$ cat src/rtl/mips_mc_controller.sv
// Multicycle MIPS control unit: Moore state machine that sequences the ALU,
// the operand muxes and the datapath write enables, one instruction in flight at a time.
module mips_mc_controller #(
    parameter logic ILLEGAL_TRAP = 1'b0
) (
    input  logic       clk,
    input  logic       reset,
    input  logic [5:0] op,
    input  logic [5:0] funct,
    input  logic       zero,
    input  logic       blez_out,
    output logic [3:0] alucontrol,
    output logic       alusrca,
    output logic [1:0] alusrcb,
    output logic [1:0] pcsrc,
    output logic       iord,
    output logic       irwrite,
    output logic       memwrite,
    output logic       regdst,
    output logic       memtoreg,
    output logic       regwrite,
    output logic       pcen,
    output logic       illegal,
    output logic [3:0] state
);

    // state    | meaning
    // FETCH    | read instruction into IR, PC <= PC+4
    // DECODE   | decode op/funct, precompute branch target into ALUOut
    // MEMADR   | compute lw/sw effective address
    // MEMRD    | read data memory at ALUOut
    // MEMWB    | write memory data to rt
    // MEMWR    | write B to data memory at ALUOut
    // EXECUTE  | R-type ALU operation
    // ALUWB    | write ALUOut to rd
    // BRANCH   | beq compare, load PC from ALUOut if equal
    // BLEZ     | blez test, load PC from ALUOut if A<=0
    // ADDIEX   | A + sign-extended immediate
    // ADDIWB   | write ALUOut to rt
    // JUMP     | load PC with jump target
    // HALT     | trapped on unsupported instruction, left only by reset
    typedef enum logic [3:0] {
        S_FETCH   = 4'd0,
        S_DECODE  = 4'd1,
        S_MEMADR  = 4'd2,
        S_MEMRD   = 4'd3,
        S_MEMWB   = 4'd4,
        S_MEMWR   = 4'd5,
        S_EXECUTE = 4'd6,
        S_ALUWB   = 4'd7,
        S_BRANCH  = 4'd8,
        S_BLEZ    = 4'd9,
        S_ADDIEX  = 4'd10,
        S_ADDIWB  = 4'd11,
        S_JUMP    = 4'd12,
        S_HALT    = 4'd13
    } state_t;

    localparam logic [5:0] OP_RTYPE = 6'b000000;
    localparam logic [5:0] OP_LW    = 6'b100011;
    localparam logic [5:0] OP_SW    = 6'b101011;
    localparam logic [5:0] OP_BEQ   = 6'b000100;
    localparam logic [5:0] OP_BLEZ  = 6'b000110;
    localparam logic [5:0] OP_ADDI  = 6'b001000;
    localparam logic [5:0] OP_J     = 6'b000010;

    localparam logic [5:0] FN_ADD = 6'b100000;
    localparam logic [5:0] FN_SUB = 6'b100010;
    localparam logic [5:0] FN_AND = 6'b100100;
    localparam logic [5:0] FN_OR  = 6'b100101;
    localparam logic [5:0] FN_SLT = 6'b101010;
    localparam logic [5:0] FN_SLL = 6'b000000;
    localparam logic [5:0] FN_SRL = 6'b000010;

    localparam logic [3:0] ALU_AND = 4'b0000;
    localparam logic [3:0] ALU_OR  = 4'b0001;
    localparam logic [3:0] ALU_ADD = 4'b0010;
    localparam logic [3:0] ALU_SUB = 4'b0110;
    localparam logic [3:0] ALU_SLT = 4'b0111;
    localparam logic [3:0] ALU_SLL = 4'b0101;
    localparam logic [3:0] ALU_SRL = 4'b1010;

    state_t state_q;
    state_t state_d;

    logic       funct_legal;
    logic [3:0] funct_alu;
    logic       pcwrite;
    logic       branch;
    logic       blezbr;

    always_ff @(posedge clk) begin
        if (!reset) begin
            state_q <= S_FETCH;
        end else begin
            state_q <= state_d;
        end
    end

    always_comb begin
        funct_legal = 1'b1;
        funct_alu   = ALU_ADD;
        case (funct)
            FN_ADD:  funct_alu = ALU_ADD;
            FN_SUB:  funct_alu = ALU_SUB;
            FN_AND:  funct_alu = ALU_AND;
            FN_OR:   funct_alu = ALU_OR;
            FN_SLT:  funct_alu = ALU_SLT;
            FN_SLL:  funct_alu = ALU_SLL;
            FN_SRL:  funct_alu = ALU_SRL;
            default: funct_legal = 1'b0;
        endcase
    end

    always_comb begin
        state_d    = state_q;
        alucontrol = ALU_AND;
        alusrca    = 1'b0;
        alusrcb    = 2'b00;
        pcsrc      = 2'b00;
        iord       = 1'b0;
        irwrite    = 1'b0;
        memwrite   = 1'b0;
        regdst     = 1'b0;
        memtoreg   = 1'b0;
        regwrite   = 1'b0;
        illegal    = 1'b0;
        pcwrite    = 1'b0;
        branch     = 1'b0;
        blezbr     = 1'b0;

        case (state_q)
            S_FETCH: begin
                alusrcb    = 2'b01;
                alucontrol = ALU_ADD;
                irwrite    = 1'b1;
                pcwrite    = 1'b1;
                state_d    = S_DECODE;
            end
            S_DECODE: begin
                alusrcb    = 2'b11;
                alucontrol = ALU_ADD;
                case (op)
                    OP_LW, OP_SW: state_d = S_MEMADR;
                    OP_RTYPE:     state_d = funct_legal ? S_EXECUTE : S_FETCH;
                    OP_BEQ:       state_d = S_BRANCH;
                    OP_BLEZ:      state_d = S_BLEZ;
                    OP_ADDI:      state_d = S_ADDIEX;
                    OP_J:         state_d = S_JUMP;
                    default:      state_d = S_FETCH;
                endcase
                if ((op == OP_RTYPE && !funct_legal) ||
                    !(op inside {OP_RTYPE, OP_LW, OP_SW, OP_BEQ, OP_BLEZ, OP_ADDI, OP_J})) begin
                    illegal = 1'b1;
                    state_d = ILLEGAL_TRAP ? S_HALT : S_FETCH;
                end
            end
            S_MEMADR: begin
                alusrca    = 1'b1;
                alusrcb    = 2'b10;
                alucontrol = ALU_ADD;
                state_d    = (op == OP_LW) ? S_MEMRD : S_MEMWR;
            end
            S_MEMRD: begin
                iord    = 1'b1;
                state_d = S_MEMWB;
            end
            S_MEMWB: begin
                memtoreg = 1'b1;
                regwrite = 1'b1;
                state_d  = S_FETCH;
            end
            S_MEMWR: begin
                iord     = 1'b1;
                memwrite = 1'b1;
                state_d  = S_FETCH;
            end
            S_EXECUTE: begin
                alusrca    = 1'b1;
                alucontrol = funct_alu;
                state_d    = S_ALUWB;
            end
            S_ALUWB: begin
                regdst   = 1'b1;
                regwrite = 1'b1;
                state_d  = S_FETCH;
            end
            S_BRANCH: begin
                alusrca    = 1'b1;
                alucontrol = ALU_SUB;
                pcsrc      = 2'b01;
                branch     = 1'b1;
                state_d    = S_FETCH;
            end
            S_BLEZ: begin
                alusrca    = 1'b1;
                alucontrol = ALU_ADD;
                pcsrc      = 2'b01;
                blezbr     = 1'b1;
                state_d    = S_FETCH;
            end
            S_ADDIEX: begin
                alusrca    = 1'b1;
                alusrcb    = 2'b10;
                alucontrol = ALU_ADD;
                state_d    = S_ADDIWB;
            end
            S_ADDIWB: begin
                regwrite = 1'b1;
                state_d  = S_FETCH;
            end
            S_JUMP: begin
                pcsrc   = 2'b10;
                pcwrite = 1'b1;
                state_d = S_FETCH;
            end
            S_HALT: begin
                state_d = S_HALT;
            end
            default: begin
                state_d = S_FETCH;
            end
        endcase

        // In reset the datapath sees the FETCH mux settings but no write may happen.
        if (!reset) begin
            alucontrol = ALU_ADD;
            alusrca    = 1'b0;
            alusrcb    = 2'b01;
            pcsrc      = 2'b00;
            iord       = 1'b0;
            irwrite    = 1'b0;
            memwrite   = 1'b0;
            regdst     = 1'b0;
            memtoreg   = 1'b0;
            regwrite   = 1'b0;
            illegal    = 1'b0;
            pcwrite    = 1'b0;
            branch     = 1'b0;
            blezbr     = 1'b0;
        end
    end

    assign pcen  = pcwrite | (branch & zero) | (blezbr & blez_out);
    assign state = state_q;

endmodule

$ cat config.mk
export PLATFORM = asap7
export DESIGN_NAME = mips_mc_controller
export DESIGN_NICKNAME = d
export VERILOG_FILES = /design/src/rtl/mips_mc_controller.sv
export SDC_FILE = /design/constraint.sdc
export NUM_CORES = 1
export LEC_CHECK = 0
export BUFFER_PORTS_ARGS = -buffer_cell BUFx4_ASAP7_75t_R
export CORE_ASPECT_RATIO = 0.9
export CORE_UTILIZATION = 51
export CORNER = TC
export DETAILED_ROUTE_END_ITERATION = 8
export HOLD_SLACK_MARGIN = 2.0
export PLACE_DENSITY_LB_ADDON = 0.05
export SLEW_MARGIN = 0
export SYNTH_ARGS = -nofsm -noshare
export SYNTH_HDL_FRONTEND = slang
export SYNTH_SLANG_ARGS = --single-unit
$ cat constraint.sdc
# times in ps, capacitances in fF
create_clock -name clk -period 410 [get_ports clk]
set_clock_uncertainty 15 [all_clocks]
set_input_delay 20.5 -clock clk [delete_from_list [all_inputs] [get_ports clk]]
set_output_delay 20.5 -clock clk [all_outputs]
set_load 10 [all_outputs]
==> impl_summary.md <==
Critical path
STA puts the critical path data required time at 375 ps. The nature of the critical path startpoint is a flop. The endpoint class of the critical path is an output pin. Traced cell by cell, the critical path runs through INVx3, AND2x2, AND4x1, AND4x1, BUFx4. Of all nets on the critical path, the largest fanout is 16. The data arrival time of the worst path is slightly below 300 ps. The start-to-end type of the worst setup path is reg -> out. The most numerous cell type found on the critical path is AND4x1. The slowest stage of the critical path is the DFFHQNx1 cell. In this design, the stage delay of the slowest critical-path cell is 96 ps.

Cells and area
Relative to the synthesized area, the layout overhead comes to 40.5%. The flip-flop count of the largest register after layout is 4. The number of nets in the finished design is 156. Of the cells placed in the final design, the portion with a size suffix greater than 1 is 0.478. 0 antenna diodes ended up in the layout.

Global route
The first-pass GRT wire length is roughly 400 um. The via count of the first global-routing pass is 974. The global-route track usage on M2 is 0.139. The M3 usage is 0.147. The most utilized layer in the global route result is M3. The global-route usage over all layers is 0.0710. The largest net degree at the start of global routing is 18. After global routing the overflow that remains totals 0. The fraction of M4 tracks used by global routing is 0.0412.

Placement
The placer's final routability congestion estimate is approximately 0.5. The worst setup slack after placement is around 120 ps. The HPWL reported at the end of detailed placement is 204 um. During placement, the flow inserted port buffers numbering 36.

Synth
Of all cell types, the one taking the most synthesized area is DFFHQNx1. The share of the Yosys chip area taken by registers is 0.112. The fraction of synthesis flops using an asynchronous set or reset pin is 0.

The most used standard cell by instance count after synthesis is INVx1. For this run, the number of Yosys warnings is 1. The number of instances in the synthesized netlist is 106. In this run, distinct cell masters in the synthesized netlist total 27. Dividing the synthesized area by the synthesized cell count gives between 0.09 and 0.1 um2. After synthesis, the cell types taking the most area are DFFHQNx1 11%, AND4x1 9.8%, OA21x2 9.8%, NOR2x1 8.4%, AND3x1 7.6%.

Counting flops and latches in the post-synthesis netlist gives 4. The share of synthesized area in the top cell type comes to 0.112. The total standard cell area after synthesis is between 10 and 15 um2. In the synthesized netlist, the cells that appear most often are 11 x INVx1, 10 x AND4x1, 10 x NOR2x1, 10 x OA21x2, 9 x AND3x1. The most instantiated flip-flop cell in the synthesis netlist is DFFHQNx1. The number of nets in the synthesized netlist is 122.

Timing
Once routing completed, OpenROAD measured the worst setup slack at roughly 81 ps. The smallest clock period supported by the final layout is computed as around 330 ps. The total negative setup slack is 0 ps. In this run the tightest slew margin relative to its limit is 0.612.

The total of endpoints with negative setup slack in the final report is 0. The max-slew violation total from the final report was 0. Setup repair after global routing left no endpoint under its margin. The pin slew with the least headroom to its limit is 124 ps. Timing would allow up to 3040 MHz. The share of the cycle needed by the critical path after routing is 0.803. The total count of hold-check failures in the final report is 0.

CTS
The clock latency reported for the late side of the worst-skew pair is roughly 35 ps. The post-CTS resize count is 0. The CTS tree is built. The H-tree depth is 1. Counting the buffers created by CTS gives 3. The number of setup buffers added after CTS is 0. The hold buffer count at CTS is 0. The worst-case clock buffer depth is 2.

The clock root buffer is BUFx2. The clock sink count is 4. Clock-pin slew was measured on the worst setup and hold paths at between 9 and 10 ps.

Floorplan
Measured along the x axis, the die boundary spans slightly below 7 um. The row count is 15. The full die area is roughly 42 um2. The initial utilization of the core area, before any placement, comes to 0.546. 37 I/O pins were placed. The standard cell core area is between 15 and 20 um2. The die outline height is 6.28 um.

Power and ir drop
Internal power comes to around 0.029 mW. Power spread over the standard cell area amounts to about 3200 nW/um2. Of the total power, combinational logic draws 0.461. The proportion of total power due to net switching is 0.382.

Of the total power, registers draw 0.281. The switching power of the nets is between 0.015 and 0.02 mW. In this run the static leakage power is between 15 and 20 nW.

The clock network fraction of total power is 0.257. The maximum vdd drop is 0.00158 V.

Detailed routing
The iteration count of the initial detailed-routing pass is 2. The routed layout has between 1000 and 1500 vias. The routed design has ~240 um of wire. Dividing the detail-routed wire length by the instance count gives around 1.4 um. Wire segments on M4 add up to roughly 36 um in the final route. The number of remaining DRC errors is 0.

For this block, the initial DRC count from the detailed router was 20. Detailed routing placed a total of approximately 120 um of wire on M3. In the routed layout, each cell is associated on average with a via count of 6.27. The M2 routed wirelength after detailed routing is between 70 and 80 um.

The post-detailed-route count of antenna-violating nets is 0.

Run status
The flow ran to the end, and the final reports show no timing, DRC or antenna violations.

Min path
The tightest min-delay check is of the in -> reg type.

Flow run
The number of max-cap violations is 0.
[worst max-delay path: cells and delay by family, from the launching register on]
kind	cells	cell delay (ps)
simple gates	3	102
flops	1	96
buf+inv	2	58
[power by group through the flow]
| stage | sequential, mW | combinational, mW | clock [mW] |
|---|---|---|---|
| 2_1_floorplan | 0.0125 | 0.0143 | 0 |
| 3_3_place_gp | 0.0134 | 0.0214 | 0 |
| 5_1_grt | 0.0133 | 0.0223 | 0.0124 |
| 6_report | 0.0132 | 0.0216 | 0.0121 |
| 4_1_cts | 0.0132 | 0.0216 | 0.0119 |
| 3_5_place_dp | 0.0134 | 0.0216 | 0 |
[per-stage QoR]
step	instances	hold slack, ps	util	area [um2]	power (mW)
2_1_floorplan	106	27.3	-	10.4	0.0269
3_3_place_gp	165	64.2	0.756	14.4	0.0348
3_5_place_dp	165	64.7	0.756	14.4	0.0350
4_1_cts	168	27.9	0.768	14.6	0.0467
5_1_grt	168	28.5	0.768	14.6	0.0479
6_report	168	27.5	0.768	14.6	0.0468
[path summary, 6_finish.rpt]
path | start | end | slack (ps) | depth (start not counted)
min | op[3] | state[1] | 28 | 4
min reg2reg | state[0] | state[0] | 84 | 1
max | state[1] | alucontrol[3] | 81 | 5
max reg2reg | state[0] | state[2] | 135 | 5
[cell families after synthesis]
family / share of synthesized area
and+or+nand+nor: 0.468
DFF: 0.112
xor gates and xnor gates: 0.0309
AOI/OAI and AO/OA: 0.271
buffers and inverters: 0.118
[routing by layer]
metal  vias to the layer above  share of wire
M1                         446              -
M2                         510           0.33
M3                          80           0.48
M4                          18           0.15
M5                           0          0.033
M6                           0              0
M7                           -              0
[final cells by class]
cell class / count / area (um2)
multi-input combinational: 81 / 8.00
inverter: 14 / 0.671
sequential: 4 / 1.17
tap: 30 / 0.875
fill: 133 / 4.42
clock buffer: 3 / 0.219
timing repair buffer: 36 / 3.67
[placed cells by master, fill, tap and decap left out, types with 2 or more instances in the layout]
master / netlist / routed
NAND2x1: 3 / 3
AND2x2: 5 / 5
NOR2x1: 10 / 10
BUFx4: 0 / 36
BUFx2: 4 / 3
OA211x2: 2 / 2
DFFHQNx1: 4 / 4
AND4x1: 10 / 10
AND5x1: 2 / 2
OR4x1: 3 / 3
AOI21x1: 2 / 2
INVx1: 11 / 11
OAI21x1: 2 / 2
AND3x1: 9 / 9
OR3x1: 5 / 5
AO21x1: 8 / 8
INVx2: 2 / 2
OA21x2: 10 / 10
OR2x2: 3 / 3
No activity file was read; power rests on OpenSTA's default activity.
